This run uses the ASAP7 PDK with modified .lib files. The gates' delay, capacitance and power values were changed, so the results differ from those of the original ASAP7. The other PDK files (.lef, .gds, wire RC) are unchanged.

## config.mk

```make
export PLATFORM = asap7
export DESIGN_NAME = spi_slave
export DESIGN_NICKNAME = d
export VERILOG_FILES = /design/src/rtl/spi_slave_pkg.sv /design/src/rtl/spi_slave_sync_edge.sv /design/src/rtl/spi_slave.sv
export SDC_FILE = /design/constraint.sdc
export NUM_CORES = 1
export LEC_CHECK = 0
export BC_NLDM_LIB_FILES = /design/modified/asap7sc7p5t_AO_RVT_FF_nldm_211120.lib /design/modified/asap7sc7p5t_INVBUF_RVT_FF_nldm_220122.lib /design/modified/asap7sc7p5t_OA_RVT_FF_nldm_211120.lib /design/modified/asap7sc7p5t_SIMPLE_RVT_FF_nldm_211120.lib /design/modified/asap7sc7p5t_SEQ_RVT_FF_nldm_220123.lib
export BUFFER_PORTS_ARGS = -buffer_cell BUFx2_ASAP7_75t_R
export CAP_MARGIN = 20
export CORE_UTILIZATION = 55
export CORNER = BC
export CTS_CLUSTER_SIZE = 10
export DETAILED_ROUTE_END_ITERATION = 8
export GPL_TIMING_DRIVEN = 0
export PLACE_DENSITY = 0.89
export SLEW_MARGIN = 20
export SYNTH_ARGS = -nofsm -noshare
export SYNTH_HDL_FRONTEND = slang
export SYNTH_SLANG_ARGS = --single-unit
```

## constraint.sdc

```tcl
# times in ps, capacitances in fF
create_clock -name sys_clk -period 280 [get_ports sys_clk]
set_input_delay 14 -clock sys_clk [delete_from_list [all_inputs] [get_ports sys_clk]]
set_output_delay 14 -clock sys_clk [all_outputs]
set_load 5 [all_outputs]
```

## src/rtl/spi_slave_pkg.sv

```systemverilog
// Shared constants and types for the SPI mode-0 slave: default word width,
// synchronizer depth, bus mode and FSM state encoding.
package spi_slave_pkg;

    localparam int   SPI_DEFAULT_N   = 32;
    localparam int   SPI_SYNC_STAGES = 2;
    localparam logic SPI_CPOL        = 1'b0;
    localparam logic SPI_CPHA        = 1'b0;

    typedef enum logic {
        SPI_S_IDLE  = 1'b0,
        SPI_S_SHIFT = 1'b1
    } spi_state_e;

endpackage

```

## src/rtl/spi_slave_sync_edge.sv

```systemverilog
// Multi-stage synchronizer for an asynchronous pin, followed by one extra
// register so that single-cycle rise/fall pulses can be derived from it.
module spi_slave_sync_edge #(
    parameter int   STAGES    = 2,
    parameter logic RESET_VAL = 1'b0
) (
    input  logic sys_clk,
    input  logic rst,
    input  logic async_in,
    output logic rise,
    output logic fall
);

    logic [STAGES-1:0] sync_q, sync_d;
    logic              prev_q, prev_d;

    always_comb begin
        sync_d = {sync_q[STAGES-2:0], async_in};
        prev_d = sync_q[STAGES-1];
    end

    // Reset to the pin's idle level so leaving reset never fakes an edge.
    always_ff @(posedge sys_clk or posedge rst) begin
        if (rst) begin
            sync_q <= {STAGES{RESET_VAL}};
            prev_q <= RESET_VAL;
        end else begin
            sync_q <= sync_d;
            prev_q <= prev_d;
        end
    end

    assign rise = sync_q[STAGES-1] & ~prev_q;
    assign fall = ~sync_q[STAGES-1] & prev_q;

endmodule

```

## src/rtl/spi_slave.sv

```systemverilog
// SPI mode-0 slave on the system clock: oversampled pins, N-bit rx
// deserializer and a tx serializer fed from a one-entry transmit buffer.
module spi_slave
    import spi_slave_pkg::*;
#(
    parameter int N = SPI_DEFAULT_N
) (
    input  logic         sys_clk,
    input  logic         rst,
    input  logic         sclk,
    input  logic         cs_b,
    input  logic         sdi,
    output logic         sdo,
    output logic         sdo_oe,
    input  logic [N-1:0] tx_data,
    input  logic         tx_valid,
    output logic         tx_ready,
    output logic [N-1:0] rx_data,
    output logic         rx_valid,
    output logic         tx_underrun,
    output logic         frame_err
);

    localparam int CW = $clog2(N);

    logic sclk_rise, sclk_fall, cs_rise, cs_fall;
    logic sample_edge, shift_edge;
    logic sdi_s;
    logic load_tx;

    logic [SPI_SYNC_STAGES-1:0] sdi_sync_q, sdi_sync_d;
    spi_state_e                 state_q, state_d;
    logic [CW-1:0]              cnt_q, cnt_d;
    logic                       word_done_q, word_done_d;
    logic [N-1:0]               rx_shift_q, rx_shift_d;
    logic [N-1:0]               rx_data_q, rx_data_d;
    logic                       rx_valid_q, rx_valid_d;
    logic [N-1:0]               tx_shift_q, tx_shift_d;
    logic [N-1:0]               tx_buf_q, tx_buf_d;
    logic                       tx_full_q, tx_full_d;
    logic                       sdo_oe_q, sdo_oe_d;
    logic                       tx_underrun_q, tx_underrun_d;
    logic                       frame_err_q, frame_err_d;

    spi_slave_sync_edge #(
        .STAGES    (SPI_SYNC_STAGES),
        .RESET_VAL (SPI_CPOL)
    ) u_sclk_sync (
        .sys_clk  (sys_clk),
        .rst      (rst),
        .async_in (sclk),
        .rise     (sclk_rise),
        .fall     (sclk_fall)
    );

    spi_slave_sync_edge #(
        .STAGES    (SPI_SYNC_STAGES),
        .RESET_VAL (1'b1)
    ) u_cs_sync (
        .sys_clk  (sys_clk),
        .rst      (rst),
        .async_in (cs_b),
        .rise     (cs_rise),
        .fall     (cs_fall)
    );

    // Mode 0 samples on the leading (rising) edge and shifts on the trailing one.
    assign sample_edge = (SPI_CPOL ^ SPI_CPHA) ? sclk_fall : sclk_rise;
    assign shift_edge  = (SPI_CPOL ^ SPI_CPHA) ? sclk_rise : sclk_fall;
    assign sdi_s       = sdi_sync_q[SPI_SYNC_STAGES-1];

    always_comb begin
        sdi_sync_d    = {sdi_sync_q[SPI_SYNC_STAGES-2:0], sdi};
        state_d       = state_q;
        cnt_d         = cnt_q;
        word_done_d   = word_done_q;
        rx_shift_d    = rx_shift_q;
        rx_data_d     = rx_data_q;
        rx_valid_d    = 1'b0;
        tx_shift_d    = tx_shift_q;
        tx_buf_d      = tx_buf_q;
        tx_full_d     = tx_full_q;
        sdo_oe_d      = sdo_oe_q;
        tx_underrun_d = 1'b0;
        frame_err_d   = 1'b0;
        load_tx       = 1'b0;

        if (cs_rise) begin
            state_d     = SPI_S_IDLE;
            frame_err_d = (cnt_q != '0);
            cnt_d       = '0;
            word_done_d = 1'b0;
            rx_shift_d  = '0;
            tx_shift_d  = '0;
            sdo_oe_d    = 1'b0;
        end else if (cs_fall && state_q == SPI_S_IDLE) begin
            state_d     = SPI_S_SHIFT;
            cnt_d       = '0;
            word_done_d = 1'b0;
            rx_shift_d  = '0;
            sdo_oe_d    = 1'b1;
            load_tx     = 1'b1;
        end else if (state_q == SPI_S_SHIFT) begin
            if (sample_edge) begin
                rx_shift_d = {rx_shift_q[N-2:0], sdi_s};
                if (cnt_q == CW'(N - 1)) begin
                    rx_data_d   = rx_shift_d;
                    rx_valid_d  = 1'b1;
                    cnt_d       = '0;
                    word_done_d = 1'b1;
                end else begin
                    cnt_d = cnt_q + CW'(1);
                end
            end else if (shift_edge) begin
                if (word_done_q) begin
                    load_tx     = 1'b1;
                    word_done_d = 1'b0;
                end else begin
                    tx_shift_d = {tx_shift_q[N-2:0], 1'b0};
                end
            end
        end

        // A consume sees the old buffer; a same-cycle write then refills it.
        if (load_tx) begin
            tx_shift_d    = tx_full_q ? tx_buf_q : '0;
            tx_underrun_d = ~tx_full_q;
            tx_full_d     = 1'b0;
        end
        if (tx_valid && !tx_full_q) begin
            tx_buf_d  = tx_data;
            tx_full_d = 1'b1;
        end
    end

    always_ff @(posedge sys_clk or posedge rst) begin
        if (rst) begin
            sdi_sync_q    <= '0;
            state_q       <= SPI_S_IDLE;
            cnt_q         <= '0;
            word_done_q   <= 1'b0;
            rx_shift_q    <= '0;
            rx_data_q     <= '0;
            rx_valid_q    <= 1'b0;
            tx_shift_q    <= '0;
            tx_buf_q      <= '0;
            tx_full_q     <= 1'b0;
            sdo_oe_q      <= 1'b0;
            tx_underrun_q <= 1'b0;
            frame_err_q   <= 1'b0;
        end else begin
            sdi_sync_q    <= sdi_sync_d;
            state_q       <= state_d;
            cnt_q         <= cnt_d;
            word_done_q   <= word_done_d;
            rx_shift_q    <= rx_shift_d;
            rx_data_q     <= rx_data_d;
            rx_valid_q    <= rx_valid_d;
            tx_shift_q    <= tx_shift_d;
            tx_buf_q      <= tx_buf_d;
            tx_full_q     <= tx_full_d;
            sdo_oe_q      <= sdo_oe_d;
            tx_underrun_q <= tx_underrun_d;
            frame_err_q   <= frame_err_d;
        end
    end

    assign sdo         = tx_shift_q[N-1];
    assign sdo_oe      = sdo_oe_q;
    assign tx_ready    = ~tx_full_q;
    assign rx_data     = rx_data_q;
    assign rx_valid    = rx_valid_q;
    assign tx_underrun = tx_underrun_q;
    assign frame_err   = frame_err_q;

endmodule

```

## asap7_excerpts/config.mk

```make
# Some lines of asap7/config.mk
# The design's config.mk overrides what is set with ?=.
export DONT_USE_CELLS          = *x1p*_ASAP7* *xp*_ASAP7*
export DONT_USE_CELLS          += SDF* ICG*
export IO_PLACER_H             ?= M4
export IO_PLACER_V             ?= M5
export PLACE_DENSITY ?= 0.60
export MIN_ROUTING_LAYER       ?= M2
export MIN_CLK_ROUTING_LAYER   ?= M4
export MAX_ROUTING_LAYER       ?= M7
```

## asap7_excerpts/tech.lef

```lef
# Some lines of asap7/lef/asap7_tech_1x_201209.lef
LAYER M1
  TYPE ROUTING ;
  DIRECTION VERTICAL ;
  PITCH 0.036 ;
  WIDTH 0.018 ;
END M1
LAYER M2
  TYPE ROUTING ;
  DIRECTION HORIZONTAL ;
  WIDTH 0.018 ;
  PITCH 0.045 0.036 ;
END M2
LAYER M3
  TYPE ROUTING ;
  DIRECTION VERTICAL ;
  PITCH 0.036 ;
  WIDTH 0.018 ;
END M3
LAYER M4
  TYPE ROUTING ;
  DIRECTION HORIZONTAL ;
  PITCH 0.048 ;
  WIDTH 0.024 ;
END M4
LAYER M5
  TYPE ROUTING ;
  DIRECTION VERTICAL ;
  PITCH 0.048 ;
  WIDTH 0.024 ;
END M5
LAYER M6
  TYPE ROUTING ;
  DIRECTION HORIZONTAL ;
  PITCH 0.064 ;
  WIDTH 0.032 ;
END M6
LAYER M7
  TYPE ROUTING ;
  DIRECTION VERTICAL ;
  PITCH 0.064 ;
  WIDTH 0.032 ;
  TYPE ROUTING ;
  DIRECTION VERTICAL ;
END M7
# Some lines of asap7/lef/asap7sc7p5t_28_R_1x_220121a.lef
SITE asap7sc7p5t
  CLASS CORE ;
  SIZE 0.054 BY 0.270 ;
END asap7sc7p5t
```

## asap7_excerpts/setRC.tcl

```tcl
# Some lines of asap7/setRC.tcl
# kohm/um and fF/um, for estimates until the routed wires are extracted.
set_layer_rc -layer M2 -resistance 4.62311E-02 -capacitance 1.84542E-01
set_layer_rc -layer M3 -resistance 3.63251E-02 -capacitance 1.53955E-01
set_layer_rc -layer M4 -resistance 2.03083E-02 -capacitance 1.89434E-01
set_layer_rc -layer M5 -resistance 1.93005E-02 -capacitance 1.71593E-01
set_layer_rc -layer M6 -resistance 1.18619E-02 -capacitance 1.76146E-01
set_layer_rc -layer M7 -resistance 1.25311E-02 -capacitance 1.47030E-01
set_wire_rc -signal -resistance 3.23151E-02 -capacitance 1.73323E-01
set_wire_rc -clock -resistance 5.13971E-02 -capacitance 1.44549E-01
```

## asap7_excerpts/modified/cells.lib

```liberty
/* modified .lib (not the original values) */
/* An excerpt, not the whole library; the values are the modified ones that the flow read. It holds,
   for a selection of cell families, the type with the most total area after synthesis (run 1). Some
   cells of the worst setup path after synthesis (run 1) are included. Some of that path's arcs have
   their delay table, with only the index points near the path's slews and loads. Further tables are
   examples, with their first few index points only. Units and nominal conditions, the same in each
   file, are given once. Everything else is left out. */
/* /design/modified/asap7sc7p5t_AO_RVT_FF_nldm_211120.lib (modified) */
library (asap7sc7p5t_AO_RVT_FF_nldm_211120) {
  delay_model : table_lookup;
  capacitive_load_unit (1,ff);
  leakage_power_unit : "1pW";
  time_unit : "1ps";
  voltage_unit : "1V";
  nom_voltage : 0.77;
  lu_table_template (delay_template_7x7_x1) {
    variable_1 : input_net_transition;
    variable_2 : total_output_net_capacitance;
  }
  cell (AOI22x1_ASAP7_75t_R) {
    area : 0.1458;
    leakage_power () {
      value : 88.3462;
    }
    pin (Y) {
      direction : output;
      function : "(!A1 * !B1) + (!A1 * !B2) + (!A2 * !B1) + (!A2 * !B2)";
      timing () {
        related_pin : "A1";
        timing_sense : negative_unate;
        timing_type : combinational;
        cell_rise (delay_template_7x7_x1) {
          index_1 ("5, 10, 20");
          index_2 ("0.72, 1.44, 2.88");
          values ( \
            "6.97024, 8.45013, 11.3098", \
            "8.16293, 9.63565, 12.5411", \
            "10.3273, 12.0449, 14.9409" \
          );
        }
      }
    }
    pin (A1) {
      direction : input;
      capacitance : 1.49864;
    }
    pin (A2) {
      direction : input;
      capacitance : 1.6687;
    }
    pin (B1) {
      direction : input;
      capacitance : 1.37899;
    }
    pin (B2) {
      direction : input;
      capacitance : 1.5607;
    }
  }
}
/* /design/modified/asap7sc7p5t_INVBUF_RVT_FF_nldm_220122.lib (modified) */
library (asap7sc7p5t_INVBUF_RVT_FF_nldm_211120) {
  lu_table_template (delay_template_7x7_x1) {
    variable_1 : input_net_transition;
    variable_2 : total_output_net_capacitance;
  }
  cell (BUFx2_ASAP7_75t_R) {
    area : 0.0729;
    leakage_power () {
      value : 37.4008;
    }
    pin (Y) {
      direction : output;
      function : "A";
      timing () {
        related_pin : "A";
        timing_sense : positive_unate;
        timing_type : combinational;
        cell_rise (delay_template_7x7_x1) {
          index_1 ("5, 10");
          index_2 ("1.44, 2.88, 5.76");
          values ( \
            "7.57147, 8.93602, 11.3557", \
            "8.48125, 9.84232, 12.2634" \
          );
        }
      }
    }
    pin (A) {
      direction : input;
      capacitance : 0.600124;
    }
  }
  cell (INVx1_ASAP7_75t_R) {
    area : 0.04374;
    leakage_power () {
      value : 19.2436;
    }
    pin (Y) {
      direction : output;
      function : "!A";
      timing () {
        related_pin : "A";
        timing_sense : negative_unate;
        timing_type : combinational;
        cell_rise (delay_template_7x7_x1) {
          index_1 ("20, 40, 80");
          index_2 ("5.76, 11.52, 23.04");
          values ( \
            "14.6803, 24.0013, 42.627", \
            "18.9773, 28.446, 47.1462", \
            "25.546, 37.01, 55.7761" \
          );
        }
      }
    }
    pin (A) {
      direction : input;
      capacitance : 0.765762;
    }
  }
}
/* /design/modified/asap7sc7p5t_OA_RVT_FF_nldm_211120.lib (modified) */
library (asap7sc7p5t_OA_RVT_FF_nldm_211120) {
  lu_table_template (delay_template_7x7_x1) {
    variable_1 : input_net_transition;
    variable_2 : total_output_net_capacitance;
  }
  power_lut_template (power_template_7x7_x1) {
    variable_1 : input_transition_time;
    variable_2 : total_output_net_capacitance;
  }
  cell (OA21x2_ASAP7_75t_R) {
    area : 0.10206;
    leakage_power () {
      value : 49.7251;
    }
    pin (Y) {
      direction : output;
      function : "(A1 * B) + (A2 * B)";
      timing () {
        related_pin : "A1";
        timing_sense : positive_unate;
        timing_type : combinational;
        cell_rise (delay_template_7x7_x1) {
          index_1 ("5, 10");
          index_2 ("1.44, 2.88, 5.76");
          values ( \
            "11.2039, 13.0166, 16.1218", \
            "12.2508, 14.064, 17.1667" \
          );
        }
      }
      internal_power () {
        related_pin : "B";
        when : "(!A1 * A2)";
        rise_power (power_template_7x7_x1) {
          index_1 ("5, 10");
          index_2 ("1.44, 2.88");
          values ( \
            "0.145926, 0.152679", \
            "0.141961, 0.148266" \
          );
        }
      }
    }
    pin (A1) {
      direction : input;
      capacitance : 0.587439;
    }
    pin (A2) {
      direction : input;
      capacitance : 0.616065;
    }
    pin (B) {
      direction : input;
      capacitance : 0.604505;
    }
  }
}
/* /design/modified/asap7sc7p5t_SIMPLE_RVT_FF_nldm_211120.lib (modified) */
library (asap7sc7p5t_SIMPLE_RVT_FF_nldm_250407) {
  lu_table_template (delay_template_7x7) {
    variable_1 : input_net_transition;
    variable_2 : total_output_net_capacitance;
  }
  power_lut_template (power_template_7x7) {
    variable_1 : input_transition_time;
    variable_2 : total_output_net_capacitance;
  }
  cell (AND2x2_ASAP7_75t_R) {
    area : 0.08748;
    pin (Y) {
      direction : output;
      function : "(A * B)";
      timing () {
        related_pin : "B";
        timing_sense : positive_unate;
        timing_type : combinational;
        cell_rise (delay_template_7x7) {
          index_1 ("5, 10, 20, 40, 80");
          index_2 ("1.44, 2.88, 5.76");
          values ( \
            "16.4444, 19.2823, 24.1618", \
            "18.0884, 20.9139, 25.8085", \
            "21.1016, 23.9257, 28.8435", \
            "25.086, 27.9672, 32.9421", \
            "30.2693, 33.2032, 38.2156" \
          );
        }
      }
    }
    pin (A) {
      direction : input;
      capacitance : 0.531595;
    }
    pin (B) {
      direction : input;
      capacitance : 0.54239;
    }
  }
  cell (AND3x1_ASAP7_75t_R) {
    area : 0.08748;
    cell_leakage_power : 27.0826;
    leakage_power () {
      value : 27.0826;
    }
    pin (Y) {
      direction : output;
      function : "(A * B * C)";
      timing () {
        related_pin : "A";
        timing_sense : positive_unate;
        timing_type : combinational;
        cell_rise (delay_template_7x7) {
          index_1 ("20, 40, 80");
          index_2 ("2.88, 5.76");
          values ( \
            "30.4068, 39.449", \
            "34.4231, 43.6483", \
            "39.8622, 49.0588" \
          );
        }
      }
    }
    pin (A) {
      direction : input;
      capacitance : 0.614123;
    }
    pin (B) {
      direction : input;
      capacitance : 0.5757;
    }
    pin (C) {
      direction : input;
      capacitance : 0.606692;
    }
  }
  cell (NAND2x1_ASAP7_75t_R) {
    area : 0.08748;
    cell_leakage_power : 45.2741;
    leakage_power () {
      value : 45.2741;
    }
    pin (Y) {
      direction : output;
      function : "(!A) + (!B)";
      timing () {
        related_pin : "A";
        timing_sense : negative_unate;
        timing_type : combinational;
        cell_rise (delay_template_7x7) {
          index_1 ("5, 10");
          index_2 ("0.72, 1.44, 2.88");
          values ( \
            "6.20395, 7.80576, 10.9194", \
            "7.51518, 9.12656, 12.2614" \
          );
        }
      }
      internal_power () {
        related_pin : "B";
        rise_power (power_template_7x7) {
          index_1 ("5, 10");
          index_2 ("0.72, 1.44, 2.88");
          values ( \
            "0.269352, 0.294488, 0.317488", \
            "0.245665, 0.267473, 0.29284" \
          );
        }
      }
    }
    pin (A) {
      direction : input;
      capacitance : 1.26241;
    }
    pin (B) {
      direction : input;
      capacitance : 1.26424;
    }
  }
  cell (NOR3x1_ASAP7_75t_R) {
    area : 0.16038;
    cell_leakage_power : 43.638;
    leakage_power () {
      value : 43.638;
    }
    pin (Y) {
      direction : output;
      function : "(!A * !B * !C)";
      timing () {
        related_pin : "A";
        timing_sense : negative_unate;
        timing_type : combinational;
        cell_rise (delay_template_7x7) {
          index_1 ("5, 10, 20");
          index_2 ("0.72, 1.44");
          values ( \
            "4.12593, 5.39537", \
            "4.9639, 6.25035", \
            "6.0226, 7.71605" \
          );
        }
      }
    }
    pin (A) {
      direction : input;
      capacitance : 1.67922;
    }
    pin (B) {
      direction : input;
      capacitance : 1.63389;
    }
    pin (C) {
      direction : input;
      capacitance : 1.58792;
    }
  }
  cell (OR2x2_ASAP7_75t_R) {
    area : 0.08748;
    cell_leakage_power : 44.8556;
    leakage_power () {
      value : 44.8556;
    }
    pin (Y) {
      direction : output;
      function : "(A) + (B)";
      timing () {
        related_pin : "A";
        timing_sense : positive_unate;
        timing_type : combinational;
        cell_rise (delay_template_7x7) {
          index_1 ("5, 10");
          index_2 ("1.44, 2.88, 5.76");
          values ( \
            "14.1409, 16.4726, 20.5832", \
            "15.686, 18.0117, 22.1299" \
          );
        }
      }
    }
    pin (A) {
      direction : input;
      capacitance : 0.493742;
    }
    pin (B) {
      direction : input;
      capacitance : 0.491956;
    }
  }
  cell (TIEHIx1_ASAP7_75t_R) {
    area : 0.04374;
    cell_leakage_power : 0.588095;
    leakage_power () {
      value : 0.588095;
    }
    pin (H) {
      direction : output;
      function : "1";
    }
  }
  cell (XNOR2x2_ASAP7_75t_R) {
    area : 0.16038;
    cell_leakage_power : 138.929;
    leakage_power () {
      value : 138.929;
    }
    pin (Y) {
      direction : output;
      function : "(A * B) + (!A * !B)";
      timing () {
        related_pin : "B";
        timing_sense : non_unate;
        timing_type : combinational;
        cell_rise (delay_template_7x7) {
          index_1 ("5, 10");
          index_2 ("1.44, 2.88");
          values ( \
            "15.4131, 17.1407", \
            "16.5285, 18.2507" \
          );
        }
      }
    }
    pin (A) {
      direction : input;
      capacitance : 1.37444;
    }
    pin (B) {
      direction : input;
      capacitance : 1.28821;
    }
  }
}
/* /design/modified/asap7sc7p5t_SEQ_RVT_FF_nldm_220123.lib (modified) */
library (asap7sc7p5t_SEQ_RVT_FF_nldm_220123) {
  lu_table_template (delay_template_7x7) {
    variable_1 : input_net_transition;
    variable_2 : total_output_net_capacitance;
  }
  power_lut_template (passive_power_template_7x1) {
    variable_1 : input_transition_time;
  }
  cell (DFFASRHQNx1_ASAP7_75t_R) {
    area : 0.37908;
    leakage_power () {
      value : 154.444;
    }
    pin (QN) {
      direction : output;
      function : "IQN";
      timing () {
        related_pin : "CLK";
        timing_sense : non_unate;
        timing_type : rising_edge;
        cell_fall (delay_template_7x7) {
          index_1 ("5, 10, 20");
          index_2 ("2.88, 5.76");
          values ( \
            "29.9242, 36.0895", \
            "30.9085, 37.0719", \
            "32.7034, 38.8672" \
          );
        }
      }
    }
    pin (CLK) {
      direction : input;
      capacitance : 0.508184;
      internal_power () {
        when : "(!D * !RESETN * !SETN * !QN)";
        rise_power (passive_power_template_7x1) {
          index_1 ("5, 10, 20");
          values ( \
            "0.284325, 0.280211, 0.276226" \
          );
        }
      }
    }
    pin (D) {
      direction : input;
      capacitance : 0.629663;
    }
    pin (RESETN) {
      direction : input;
      capacitance : 0.810938;
    }
    pin (SETN) {
      direction : input;
      capacitance : 1.1761;
    }
    ff (IQN,IQNN) {
      clear : "!SETN";
      clocked_on : "CLK";
      next_state : "!D";
      preset : "!RESETN";
    }
  }
}
```

(results with the modified .lib)
==> Yosys cells after proc, flatten, opt, wreduce, memory -nomap -nowiden <==
Cells that the tools add are included.
{ "word_totals": {"regBits": 146, "latchBits": 0, "ramBits": 0, "mem_bits_ro": 0, "inputBits": 38, "out_inout_bits": 38, "wordCells": 89, "n_memories": 0} }
{ "op_classes": {"add_sub_neg": 1, "n_mul": 0, "div_mod_pow": 0, "order_cmp": 0, "eq_ne": 5, "n_shift": 0, "mux": 40, "n_bitwise": 12, "reduce_logical": 15} }
{ "op_table": {"columns": ["op", "n"], "rows": [
  ["$mux W32", 8],
  ["$mux W31", 4],
  ["$mux W5", 5],
  ["$mux W1", 23],
  ["$reduce_bool A3 Y1", 4],
  ["$reduce_and A5 Y1", 2],
  ["$not A1 Y1", 8],
  ["$ne A3 B3 Y1 const B", 2],
  ["$add A5 B1 Y5 const B", 1],
  ["$eq A5 B5 Y1 const B", 1],
  ["$reduce_bool A5 Y1", 1],
  ["$and A1 B1 Y1", 4],
  ["$ne A4 B2 Y1 const B", 1],
  ["$reduce_bool A2 Y1", 2],
  ["$reduce_bool A4 Y1", 1],
  ["$ne A3 B2 Y1 const B", 1],
  ["$reduce_and A3 Y1", 1],
  ["$logic_and A1 B1 Y1", 2],
  ["$reduce_and A2 Y1", 1],
  ["$logic_not A1 Y1", 1]
]} }

==> Longest topological paths before layout <==
Gate-level depths: netlist (run 1).
{ "logic_depth": {"depth_word": 9, "depth_mapped": 7} }

==> Modules after synthesis <==
A second synthesis (run 1) with hierarchy kept.
{ "hier_totals": {"hier_cells": 536, "hier_area_um2": 95.543} }
{ "modules_own_cells": {"columns": ["mod", "instances", "cells_each", "area_each_um2", "seq_area_each_um2"], "rows": [
  ["spi_slave", 1, 518, 92.364, 53.071],
  ["spi_slave_sync_edge", 2, 9, 1.589, 1.137]
]} }

==> Worst setup path before layout (run 1) <==
No wires, ideal clock.
{ "synth_timing": {"kind": "register to register", "from": "register, netlist name sdo_oe", "to": "register cnt_q[1]", "setup_ps": 9.4, "arrival_time_ps": 141.0, "required_time_ps": 270.6, "slack_ps": 129.6, "path_stages_with_launch": 6, "n_path_buf": 0, "synth_period_minus_slack_ps": 150.4, "cell_sequence": "DFFASRHQNx1 > INVx1 > AND3x1 > AND2x2 > XNOR2x2 > AND2x2"} }
{ "synth_rtl": {"columns": ["element", "line_no", "source"], "rows": [
  ["end signal: assignment", "spi_slave.sv:154", "cnt_q <= cnt_d;"],
  ["end: declaration", "spi_slave.sv:33", "logic [CW-1:0] cnt_q, cnt_d;"]
]} }

==> Final worst setup path (run 1) <==
{ "layout_timing": {"from": "register cnt_q[0]", "to": "register rx_data_q[16] (netlist: rx_data[16])"} }
{ "layout_via": {"elab_chain_len": 2} }
{ "layout_lines": {"columns": ["element", "line_no", "source"], "rows": [
  ["$eq A5 B5 Y1", "spi_slave.sv:106", "if (cnt_q == CW'(N - 1)) begin"],
  ["$reduce_and A5 Y1 (no source line)", null, null],
  ["end signal: assignment", "spi_slave.sv:157", "rx_data_q <= rx_data_d;"],
  ["end: declaration", "spi_slave.sv:36", "logic [N-1:0] rx_data_q, rx_data_d;"]
]} }
No other way between the ends.
A chain may end at the register's enable or synchronous reset.

==> Use of the excerpt's cells after synthesis (run 1) <==
{ "synth_cells_by_type": {"columns": ["cell", "n", "total_area_um2"], "rows": [
  ["DFFASRHQNx1", 146, 55.346],
  ["OA21x2", 96, 9.798],
  ["NAND2x1", 67, 5.861],
  ["AOI22x1", 32, 4.666],
  ["OR2x2", 32, 2.799],
  ["BUFx2", 30, 2.187],
  ["INVx1", 48, 2.100],
  ["NOR3x1", 3, 0.481],
  ["AND3x1", 5, 0.437],
  ["AND2x2", 3, 0.262],
  ["XNOR2x2", 1, 0.160],
  ["TIEHIx1", 1, 0.044],
  ["types not in the excerpt (14)", 60, 7.640],
  ["total", 524, 91.781]
]} }

==> Slew, load and delay along the worst setup path after synthesis (run 1) <==
No wires, ideal clock.
{ "synth_path_start": {"kind": "register to register", "launch_clock_arrival_ps": 0.0} }
{ "synth_path_arcs": {"columns": ["cell", "pins", "edges", "input_transition_ps", "load_fF", "cell_delay_ps", "t_out_ps"], "rows": [
  ["DFFASRHQNx1", "CLK -> QN", "rise -> fall", 0.0, 4.33, 32.0, 32.0],
  ["INVx1", "A -> Y", "fall -> rise", 21.6, 7.41, 17.7, 49.7],
  ["AND3x1", "A -> Y", "rise -> rise", 29.0, 4.48, 37.3, 87.0],
  ["AND2x2", "B -> Y", "rise -> rise", 34.8, 1.29, 23.7, 110.8],
  ["XNOR2x2", "B -> Y", "rise -> rise", 9.8, 0.54, 15.4, 126.2],
  ["AND2x2", "B -> Y", "rise -> rise", 4.9, 0.63, 14.8, 141.0]
]} }
{ "synth_capture": {"arrival_time_ps": 141.0, "required_time_ps": 270.6, "slack_ps": 129.6} }

(results with the modified .lib)
==> flow_summary.ini, run 1 <==
[run_status]
status = complete, no violations

[yosys]
ys_async_sr_fraction_pct = 100
postSynthAreaPerCell_sq_um = 0.175
synth_most_common_cell = DFFASRHQNx1
synth_area_leaders = DFFASRHQNx1 (60%), OA21x2 (11%), NAND2x1 (6.4%), AOI22x1 (5.1%), OAI22x1 (5.1%)
netlist.area_leader.share_pct = 60.3
yosys.area.top_type = DFFASRHQNx1
synth_seq_cells = 146
ys.flop_type = DFFASRHQNx1
postSynthCellCount = 524
synth-seq-area-share_pct = 60.3
synth_area_sq_um = 91.8
synthTopCellsByCount = DFFASRHQNx1 (146), OA21x2 (96), NAND2x1 (67)
ys_types = 26
ys_warn_count = 1

[critical_path]
path_class = reg2reg
r2r_setup_slack_ps = 118
cp-start-kind = flip-flop
end_kind = flip-flop
timing.rr.end = rx_data[16]
cp_max_fo = 10
reg2reg_depth = 6
reg2reg_from = cnt_q[0]
required_ps = 305
cp.arrival_ps = 188

[clock_tree]
cts_setup_buffers = 0
cts_tree = done
cts_buffers = 17
clockRootBuffer = BUFx4
cts_num_sinks = 146
clk_latency_ps = 36
clock_path_buffers = 2
htreeDepth = 4
clk_pin_slew_ps = 7

[floorplan]
die-area_sq_um = 223
io_pins = 76
initial_core_util_pct = 56.3
rows = 47
die_w_microns = 14.9
die_h_microns = 14.9
fp.coreArea_sq_um = 163

[grt]
grt_pass1_wl_microns = 2800
gr-usage-all-layers_pct = 9.60
grt-ovfl-total = 0
grt_pass1_vias = 5910
grt_max_degree = 55

[worst_hold_path]
min_from = tx_data[9]
min_to = tx_buf_q[9]
hp-class = in2reg
min_path_cells = 4

[cells_and_area]
area_growth_pct = 28.5
antenna_cells = 0
design_area_sq_um = 118
finalNetCount = 881
layout-drive-gt1-share_pct = 41.8
fin_util_pct = 72.3
n_fill_cell = 693

[sta]
period_minus_slack_ps = 162
max_slew.worst_pin.slew_ps = 114
slew_headroom_pct = 64.4
setup_viol = 0
slew_viol_final = 0
finClkSkew_ps = 2.88
rsz0062_at_grt = no
hold_viol = 0
holdWs_ps = 0.979
fmax_ghz = 6.16
period_share_pct = 57.9
fin_ws_ps = 118

[routing]
drc = 0
num_vias = 6137
drt_iter0_markers = 156
avgRoutedWirePerCell_microns = 1.78
dr.pass1.iters = 4
postRouteAntennaNets = 0
wirelength_microns = 1690
viasPerCell = 6.46

[power_and_ir_drop]
cellPowerDensity_nw_per_um2 = 17800
peakVddDrop_mv = 6.33
power_uw = 2100
p_leak_uw = 0.0327

[flow_run]
maxCapViolations = 0

[place]
place_area_sq_um = 107
io_buffer_count = 75
dp_hpwl_microns = 1100
finalWeightedCongestion = 0.557
placement.setup.worst_slack_ps = 120
## registers in the layout, summed over array words and instances, names as in the netlist
name and flops:
rx_data 32, tx_buf_q 32, tx_shift_q 32, rx_shift_q 31, cnt_q 5, sdi_sync_q 2, u_cs_sync.sync_q 2, u_sclk_sync.sync_q 2
frame_err 1, rx_valid 1, sdo_oe 1, tx_full_q 1, tx_underrun 1, u_cs_sync.prev_q 1, u_sclk_sync.prev_q 1, word_done_q 1
## placed cells by master (no fill, tap or decap), types with 3 or more instances in the layout
| master | n |
|---|---|
| DFFASRHQNx1 | 146 |
| OAI22x1 | 32 |
| NAND2x1 | 67 |
| AND2x2 | 3 |
| OAI21x1 | 4 |
| INVx1 | 47 |
| INVx2 | 6 |
| OR3x1 | 4 |
| INVx3 | 3 |
| BUFx2 | 184 |
| BUFx8 | 4 |
| OA21x2 | 96 |
| AOI22x1 | 32 |
| OR2x2 | 32 |
| AO21x1 | 4 |
| TIEHIx1 | 146 |
| BUFx10 | 16 |
| BUFx16f | 4 |
| AND3x1 | 5 |
| NOR3x1 | 3 |
| OA211x2 | 3 |
## power by group
group | switching, uW | leakage (uW) | total, uW | internal, uW
clock network | 308 | 0.00212 | 814 | 506
logic | 253 | 0.0175 | 467 | 214
registers | 128 | 0.0131 | 815 | 687
total | 689 | 0.0327 | 2100 | 1410
## worst max-delay path, stage by stage, from the launching register on
cell and delay, ps:
DFFASRHQNx1 33, OR4x1 34, OR4x1 35, NOR3x1 10
BUFx6f 10, BUFx2 13, OA21x2 12
## layout make-up
| type | instances | area, sq um | area share [%] |
|---|---|---|---|
| plain buffers | 34 | 2.68 | 2.27 |
| clock buffers | 24 | 4.78 | 4.05 |
| clock inverters | 8 | 0.510 | 0.433 |
| inverters | 48 | 2.11 | 1.79 |
| multi-input cells | 295 | 31.6 | 26.8 |
| flip-flops and latches | 146 | 55.3 | 46.9 |
| well taps | 94 | 2.74 | 2.32 |
| tie cells | 146 | 6.39 | 5.41 |
| repair buffers | 155 | 11.8 | 10.0 |
## routing by layer
| metal | global-route usage [%] | vias to the layer above | wire, microns |
|---|---|---|---|
| M1 | - | 2254 | - |
| M2 | 20.3 | 3430 | 563 |
| M3 | 20.8 | 409 | 910 |
| M4 | 3.16 | 44 | 172 |
| M5 | 2.68 | 0 | 42 |
| M6 | 0 | 0 | 0 |
| M7 | 0 | - | 0 |
## kinds of logic (layout without fill, tap and decap cells)
kind of cell | Yosys count | after routing | synth area share (%)
buffers and inverters | 82 | 269 | 5.21
AOI/OAI and AO/OA | 172 | 172 | 22.2
xor gates and xnor gates | 1 | 1 | 0.175
DFF | 146 | 146 | 60.3
and+or+nand+nor | 122 | 122 | 12.0
other | 1 | 146 | 0.0477
## how the worst max path moves through the flow
stage,startpoint,endpoint,slack [ps],depth (start not counted)
after floorplan,rst,u_cs_sync.prev_q,43,1
after global placement,rst,u_cs_sync.sync_q[0],-9,2
after detailed placement,cnt_q[0],rx_data[16],120,6
after CTS,cnt_q[0],rx_data[16],119,6
after global routing,cnt_q[0],rx_data[16],113,6
final,cnt_q[0],rx_data[16],118,6
## stage by stage
step	cells	setup TNS (ps)
floorplan	669	0
global placement	838	-22.9
detailed placement	840	0
CTS	948	0
global route	950	0
finish	950	0
## timing repair
| action | CTS | global route |
|---|---|---|
| hold buffers | 76 | 2 |
| gates resized for setup | 0 | 0 |
| hold endpoints to repair | 35 | 2 |
(Power assumes the default switching activity.)
==> run 2: changes to the inputs <==
--- a/config.mk
+++ b/config.mk
@@ -5,6 +5,7 @@
 export SDC_FILE = /design/constraint.sdc
 export NUM_CORES = 1
 export LEC_CHECK = 0
+export ABC_AREA = 1
 export BC_NLDM_LIB_FILES = /design/modified/asap7sc7p5t_AO_RVT_FF_nldm_211120.lib /design/modified/asap7sc7p5t_INVBUF_RVT_FF_nldm_220122.lib /design/modified/asap7sc7p5t_OA_RVT_FF_nldm_211120.lib /design/modified/asap7sc7p5t_SIMPLE_RVT_FF_nldm_211120.lib /design/modified/asap7sc7p5t_SEQ_RVT_FF_nldm_220123.lib
 export BUFFER_PORTS_ARGS = -buffer_cell BUFx2_ASAP7_75t_R
 export CAP_MARGIN = 20
@@ -13,7 +14,7 @@
 export CTS_CLUSTER_SIZE = 10
 export DETAILED_ROUTE_END_ITERATION = 8
 export GPL_TIMING_DRIVEN = 0
-export PLACE_DENSITY = 0.89
+export PLACE_DENSITY = 0.88
 export SLEW_MARGIN = 20
 export SYNTH_ARGS = -nofsm -noshare
 export SYNTH_HDL_FRONTEND = slang
==> constraint.sdc (replaced) <==
# times in ps, capacitances in fF
create_clock -name sys_clk -period 150 [get_ports sys_clk]
set_input_delay 7.5 -clock sys_clk [delete_from_list [all_inputs] [get_ports sys_clk]]
set_output_delay 7.5 -clock sys_clk [all_outputs]
set_load 5 [all_outputs]
(results with the modified .lib)
==> run 2 against run 1 <==
Compared with the run above:
- count of clock-buffer cells in the layout is 3 lower
- core utilization down 0.89 points
- via count is 27% higher
- sequential share of layout area is 7.8 points lower
- global-route usage rose by 0.86 points
- clock skew is 2.9 ps higher
- fmax grew 25%
- worst setup slack worse by 98 ps
- cell area up 20%
- critical endpoint is now rx_shift_q[17]
==> flow_summary.ini, run 2 <==
[run_status]
status = complete, no violations

[grt]
grt_pass1_vias = 7646
grt_pass1_wl_microns = 3570
grt_max_degree = 69
grt-ovfl-total = 0
gr-usage-all-layers_pct = 10.5

[clock_tree]
clk_latency_ps = 38
ctsResizeCount = 0
clock_path_buffers = 2
clk_pin_slew_ps = 7
htreeDepth = 4
cts_num_sinks = 146
clockRootBuffer = BUFx4
cts_tree = done
cts_buffers = 17
cts_setup_buffers = 0

[yosys]
yosys.area.top_type = DFFASRHQNx1
synth_area_sq_um = 110
ys.flop_type = DFFASRHQNx1
ys_warn_count = 1
synth_seq_cells = 146
synthTopCellsByCount = INVx1 (152), DFFASRHQNx1 (146), NOR2x1 (127)
postSynthAreaPerCell_sq_um = 0.145
synth_area_leaders = DFFASRHQNx1 (50%), OAI21x1 (11%), NOR2x1 (10%), INVx1 (6.0%), OAI22x1 (4.1%)
ys_async_sr_fraction_pct = 100
netlist.area_leader.share_pct = 50.3
synth-seq-area-share_pct = 50.3
ys_types = 25
postSynthCellCount = 759
synth_most_common_cell = INVx1

[routing]
avgRoutedWirePerCell_microns = 1.69
postRouteAntennaNets = 0
drc = 0
num_vias = 7769
wirelength_microns = 2130
drt_iter0_markers = 131
dr.pass1.iters = 4
viasPerCell = 6.15

[sta]
rsz0062_at_grt = no
setup_viol = 0
max_slew.worst_pin.slew_ps = 144
fmax_ghz = 7.70
hold_viol = 0
slew_viol_final = 0
finClkSkew_ps = 5.76
slew_headroom_pct = 55.0
period_share_pct = 86.6
fin_ws_ps = 20.1
period_minus_slack_ps = 130

[cells_and_area]
area_growth_pct = 28.6
mostFrequentLayoutCells = BUFx2 (242), INVx1 (151), DFFASRHQNx1 (146), TIEHIx1 (146), NOR2x1 (127)
n_fill_cell = 891
finalNetCount = 1185
antenna_cells = 0
layout_commonest_cell = BUFx2
layout-drive-gt1-share_pct = 32.2

[worst_hold_path]
hp-class = in2async

[critical_path]
slowest_delay_ps = 37
cp_max_fo = 10
end_kind = flip-flop
cp.arrival_ps = 154
cp_cell_sequence = INVx3, AO21x2, NOR2x2, INVx2, BUFx4f, BUFx4f, OAI22x1
required_ps = 174
slowest_stage = DFFASRHQNx1
path_class = reg2reg
cp-start-kind = flip-flop
cp_common_cell = BUFx4f

[floorplan]
rows = 52
initial_core_util_pct = 55.6
io_pins = 76
fp.coreArea_sq_um = 198
die-area_sq_um = 260
die_h_microns = 16.1
die_w_microns = 16.1

[place]
dp_hpwl_microns = 1290
io_buffer_count = 75
finalWeightedCongestion = 0.536
placement.setup.worst_slack_ps = 23.4

[flow_run]
maxCapViolations = 0

[power_and_ir_drop]
p_leak_uw = 0.0393
peakVddDrop_mv = 13.9
power_uw = 4750
cellPowerDensity_nw_per_um2 = 33600
==> run 2: cell count changes after synthesis, moves of 11 or more <==
cell     previous run  this run
OR2x2              32         0
AO21x1              4        35
BUFx2              30        19
AOI22x1            32         0
OAI21x1             4       105
NOR2x1              2       127
INVx1              48       152
NAND2x1            67        40
NOR2x2              0        23
BUFx3               1        12
OA21x2             96        34
==> run 2: logic make-up (layout without fill, tap and decap cells) <==
| logic type | count (synthesis) | count (layout) | synth area share, % |
|---|---|---|---|
| flip-flops | 146 | 146 | 50.3 |
| buffers and inverters | 204 | 460 | 10.4 |
| AO/OA/AOI/OAI | 208 | 208 | 21.5 |
| AND/OR/NAND/NOR | 198 | 198 | 17.5 |
| XOR/XNOR | 2 | 2 | 0.292 |
| other | 1 | 146 | 0.0398 |
==> run 2: area by class of cell <==
type / instances / area [sq um] / share of cell area [%]
clock inverter: 11 / 0.787 / 0.557
clock buffer: 21 / 4.40 / 3.11
buffer: 45 / 4.27 / 3.02
sequential: 146 / 55.3 / 39.2
tap: 104 / 3.03 / 2.15
inverter: 159 / 7.16 / 5.06
tie: 146 / 6.39 / 4.52
multi-input combinational: 408 / 43.2 / 30.5
timing repair buffer: 224 / 16.8 / 11.9
==> run 2: final timing paths <==
kind	depth (start not counted)	start	to	slack [ps]
worst max-delay path	7	u_cs_sync.sync_q[1]	rx_shift_q[17]	20
worst min-delay path	6	rst	tx_shift_q[12]	2
worst max register to register	7	u_cs_sync.sync_q[1]	rx_shift_q[17]	20
worst min register to register	1	sdi_sync_q[0]	sdi_sync_q[1]	19
max in group asynchronous	7	rst	u_cs_sync.prev_q	66
min in group sys_clk	5	tx_data[17]	tx_buf_q[17]	2
==> run 2: what timing repair did <==
action                                  in CTS  in global routing
endpoints found under the hold margin       72                  0
hold buffers                               147                  0
endpoints found under the setup margin       0                  0
==> run 2: routing by layer <==
metal / global-route usage [%] / up-vias / routed length, microns
M6: 0 / 0 / 0
M4: 2.34 / 94 / 180
M5: 3.47 / 2 / 97
M3: 23.1 / 475 / 1160
M2: 21.9 / 4242 / 688
M7: 0 / - / 0
M1: - / 2956 / -
==> run 2: metrics by stage <==
step / cells / util, % / cell area, sq um / hold slack [ps] / setup TNS (ps)
3_5_place_dp: 1085 / 63.4 / 125 / 7.58 / 0
3_3_place_gp: 1083 / 63.1 / 125 / 7.55 / -50.2
6_report: 1264 / 71.4 / 141 / 1.53 / 0
2_1_floorplan: 904 / - / 116 / 1.12 / 0
5_1_grt: 1264 / 71.4 / 141 / 0.835 / 0
4_1_cts: 1264 / 71.4 / 141 / 0.0263 / 0
==> run 2: where the power goes <==
part	internal [uW]	switching, uW
Sequential	1280	318
Clock	891	624
Combinational	691	950
Total	2860	1890
==> run 2: worst max-delay path: cells and delay by family, from the launching register on <==
kind | cells | cell delay [ps]
buffers and inverters | 4 | 38
DFF | 1 | 37
and+or+nand+nor | 1 | 8
AOI/OAI and AO/OA | 2 | 29
==> run 3: changes to the inputs <==
--- a/config.mk
+++ b/config.mk
@@ -14,7 +14,7 @@
 export CTS_CLUSTER_SIZE = 10
 export DETAILED_ROUTE_END_ITERATION = 8
 export GPL_TIMING_DRIVEN = 0
-export PLACE_DENSITY = 0.88
+export PLACE_DENSITY = 0.78
 export SLEW_MARGIN = 20
 export SYNTH_ARGS = -nofsm -noshare
 export SYNTH_HDL_FRONTEND = slang
(results with the modified .lib)
==> run 3 against run 2 <==
Compared with the run above:
- fmax about the same
- count of clock-buffer cells in the layout unchanged
- total power down 2.9%
- core utilization down 1.0 points
- global-route usage down 1.2 points
- clock skew up 1.3 ps
- wire length down 12%
- cell area down 1.5%
- critical endpoint is now rx_data[15]
- largest cell class unchanged
==> flow_summary.ini, run 3 (same netlist as run 2, synthesis figures left out) <==
[cells_and_area]
layout_commonest_cell = BUFx2
antenna_cells = 0
finalNetCount = 1161
layout-drive-gt1-share_pct = 30.7
final_cell_count_no_fill = 1239
mostFrequentLayoutCells = BUFx2 (218), INVx1 (151), DFFASRHQNx1 (146), TIEHIx1 (146), NOR2x1 (127)
area_growth_pct = 26.7

[routing]
num_vias = 7216
drt_iter0_markers = 198
wirelength_microns = 1870
dr.pass1.iters = 4
avgRoutedWirePerCell_microns = 1.51
viasPerCell = 5.82
postRouteAntennaNets = 0
drc = 0

[power_and_ir_drop]
net-switching-power_uw = 1800
p_clk_share_pct = 31.2
p_int_uw = 2810
p_leak_uw = 0.0387
peakVddDrop_mv = 11.9
combPwrFrac_pct = 34.4
seqPwrFrac_pct = 34.4
cellPowerDensity_nw_per_um2 = 33100
swShare_pct = 39.1

[grt]
grt_pass1_wl_microns = 3240
grt-ovfl-total = 0
gr-usage-all-layers_pct = 9.31
grt_max_degree = 71
grt_pass1_vias = 7293

[place]
dp.cells = 1085
finalWeightedCongestion = 0.537
dp_hpwl_microns = 1290
io_buffer_count = 75

[flow_run]
maxCapViolations = 0

[critical_path]
reg2reg_from = cnt_q[0]
end_kind = flip-flop
endpoint = rx_data[15]
r2r_setup_slack_ps = 20
slowest_delay_ps = 37
cp.arrival_ps = 158
cp-start-kind = flip-flop
path_class = reg2reg
slowest_stage = DFFASRHQNx1
reg2reg_depth = 7
timing.rr.end = rx_data[15]
critPathLaunch = cnt_q[0]
required_ps = 178
cp_cell_sequence = NOR2x2, NAND2x1, NOR2x1, NAND2x2, BUFx6f, NOR2x2, NOR2x1
cp_max_fo = 10

[worst_hold_path]
hp-class = in2reg
min_from = tx_data[18]

[sta]
fmax_ghz = 7.69
holdWs_ps = 1.24
slew_viol_final = 0
period_minus_slack_ps = 130
max_slew.worst_pin.slew_ps = 78.2
hold_viol = 0
rsz0062_at_grt = no
setup_viol = 0
period_share_pct = 86.7
finClkSkew_ps = 7.09
slew_headroom_pct = 75.6

[clock_tree]
clk_pin_slew_ps = 8
clk_latency_ps = 39
htreeDepth = 4
ctsHoldBuffers = 120
cts_tree = done
clockRootBuffer = BUFx4
cts_buffers = 17
cts_num_sinks = 146
ctsResizeCount = 0
clock_path_buffers = 2
cts_setup_buffers = 0

[floorplan]
die_h_microns = 16.1
fp.coreArea_sq_um = 198
die_w_microns = 16.1
io_pins = 76
rows = 52
initial_core_util_pct = 55.6
die-area_sq_um = 260

[run_status]
status = complete, no violations
run 3: changes by cell type in the layout (fill, tap and decap cells not counted):
cell     delta
BUFx2      -24
INVx2       +2
INVx4       -2
BUFx8       +1
INVx5       -1
BUFx16f     -1
run 3: layout make-up:
class | instances | area [sq um]
Sequential cell | 146 | 55.3
Tie cell | 146 | 6.39
Buffer | 45 | 4.27
Tap cell | 104 | 3.03
Clock buffer | 21 | 4.26
Timing Repair Buffer | 200 | 15.1
Fill cell | 1008 | 58.6
Inverter | 159 | 7.16
Clock inverter | 10 | 0.627
Multi-Input combinational cell | 408 | 43.2
run 3: power by group through the flow:
stage,Clock [uW],Combinational [uW],Sequential (uW)
floorplan,0,1170,1580
global placement,0,1310,1590
detailed placement,0,1330,1600
CTS,1450,1580,1590
global route,1500,1660,1600
finish,1440,1590,1590
run 3: worst max-delay path: cells and delay by family (launching register included):
family                 cells  cell delay, ps
buffers and inverters      1              14
and+or+nand+nor            6              62
DFF                        1              37
run 3: worst min path at each step:
stage / to / slack (ps) / cells past startpoint
floorplan: sdi_sync_q[0] / 1 / 0
CTS: tx_buf_q[0] / 0.01 / 5
global placement: sdi_sync_q[0] / 8 / 1
global route: tx_buf_q[30] / 0.3 / 5
detailed placement: u_cs_sync.sync_q[0] / 8 / 1
finish: tx_buf_q[18] / 1 / 5
run 3: per-stage QoR:
step / total power [uW] / util [%] / setup slack, ps / TNS, ps / instance area (sq um)
after floorplan: 2750 / - / 29.1 / 0 / 116
after global placement: 2900 / 63.1 / -17.0 / -49.6 / 125
after detailed placement: 2930 / 63.4 / 24.1 / 0 / 125
after CTS: 4620 / 70.3 / 20.7 / 0 / 139
after global routing: 4760 / 70.4 / 16.0 / 0 / 139
final: 4610 / 70.4 / 20.0 / 0 / 139
run 3: layer usage:
layer	GRT usage, %	up-vias	wire, microns	share of wire (%)
M7	0	-	0	0
M6	0	0	0	0
M5	2.74	0	60	3.2
M3	19.8	280	976	52
M1	-	2908	-	-
M2	20.9	3958	719	38
M4	2.09	70	113	6.0
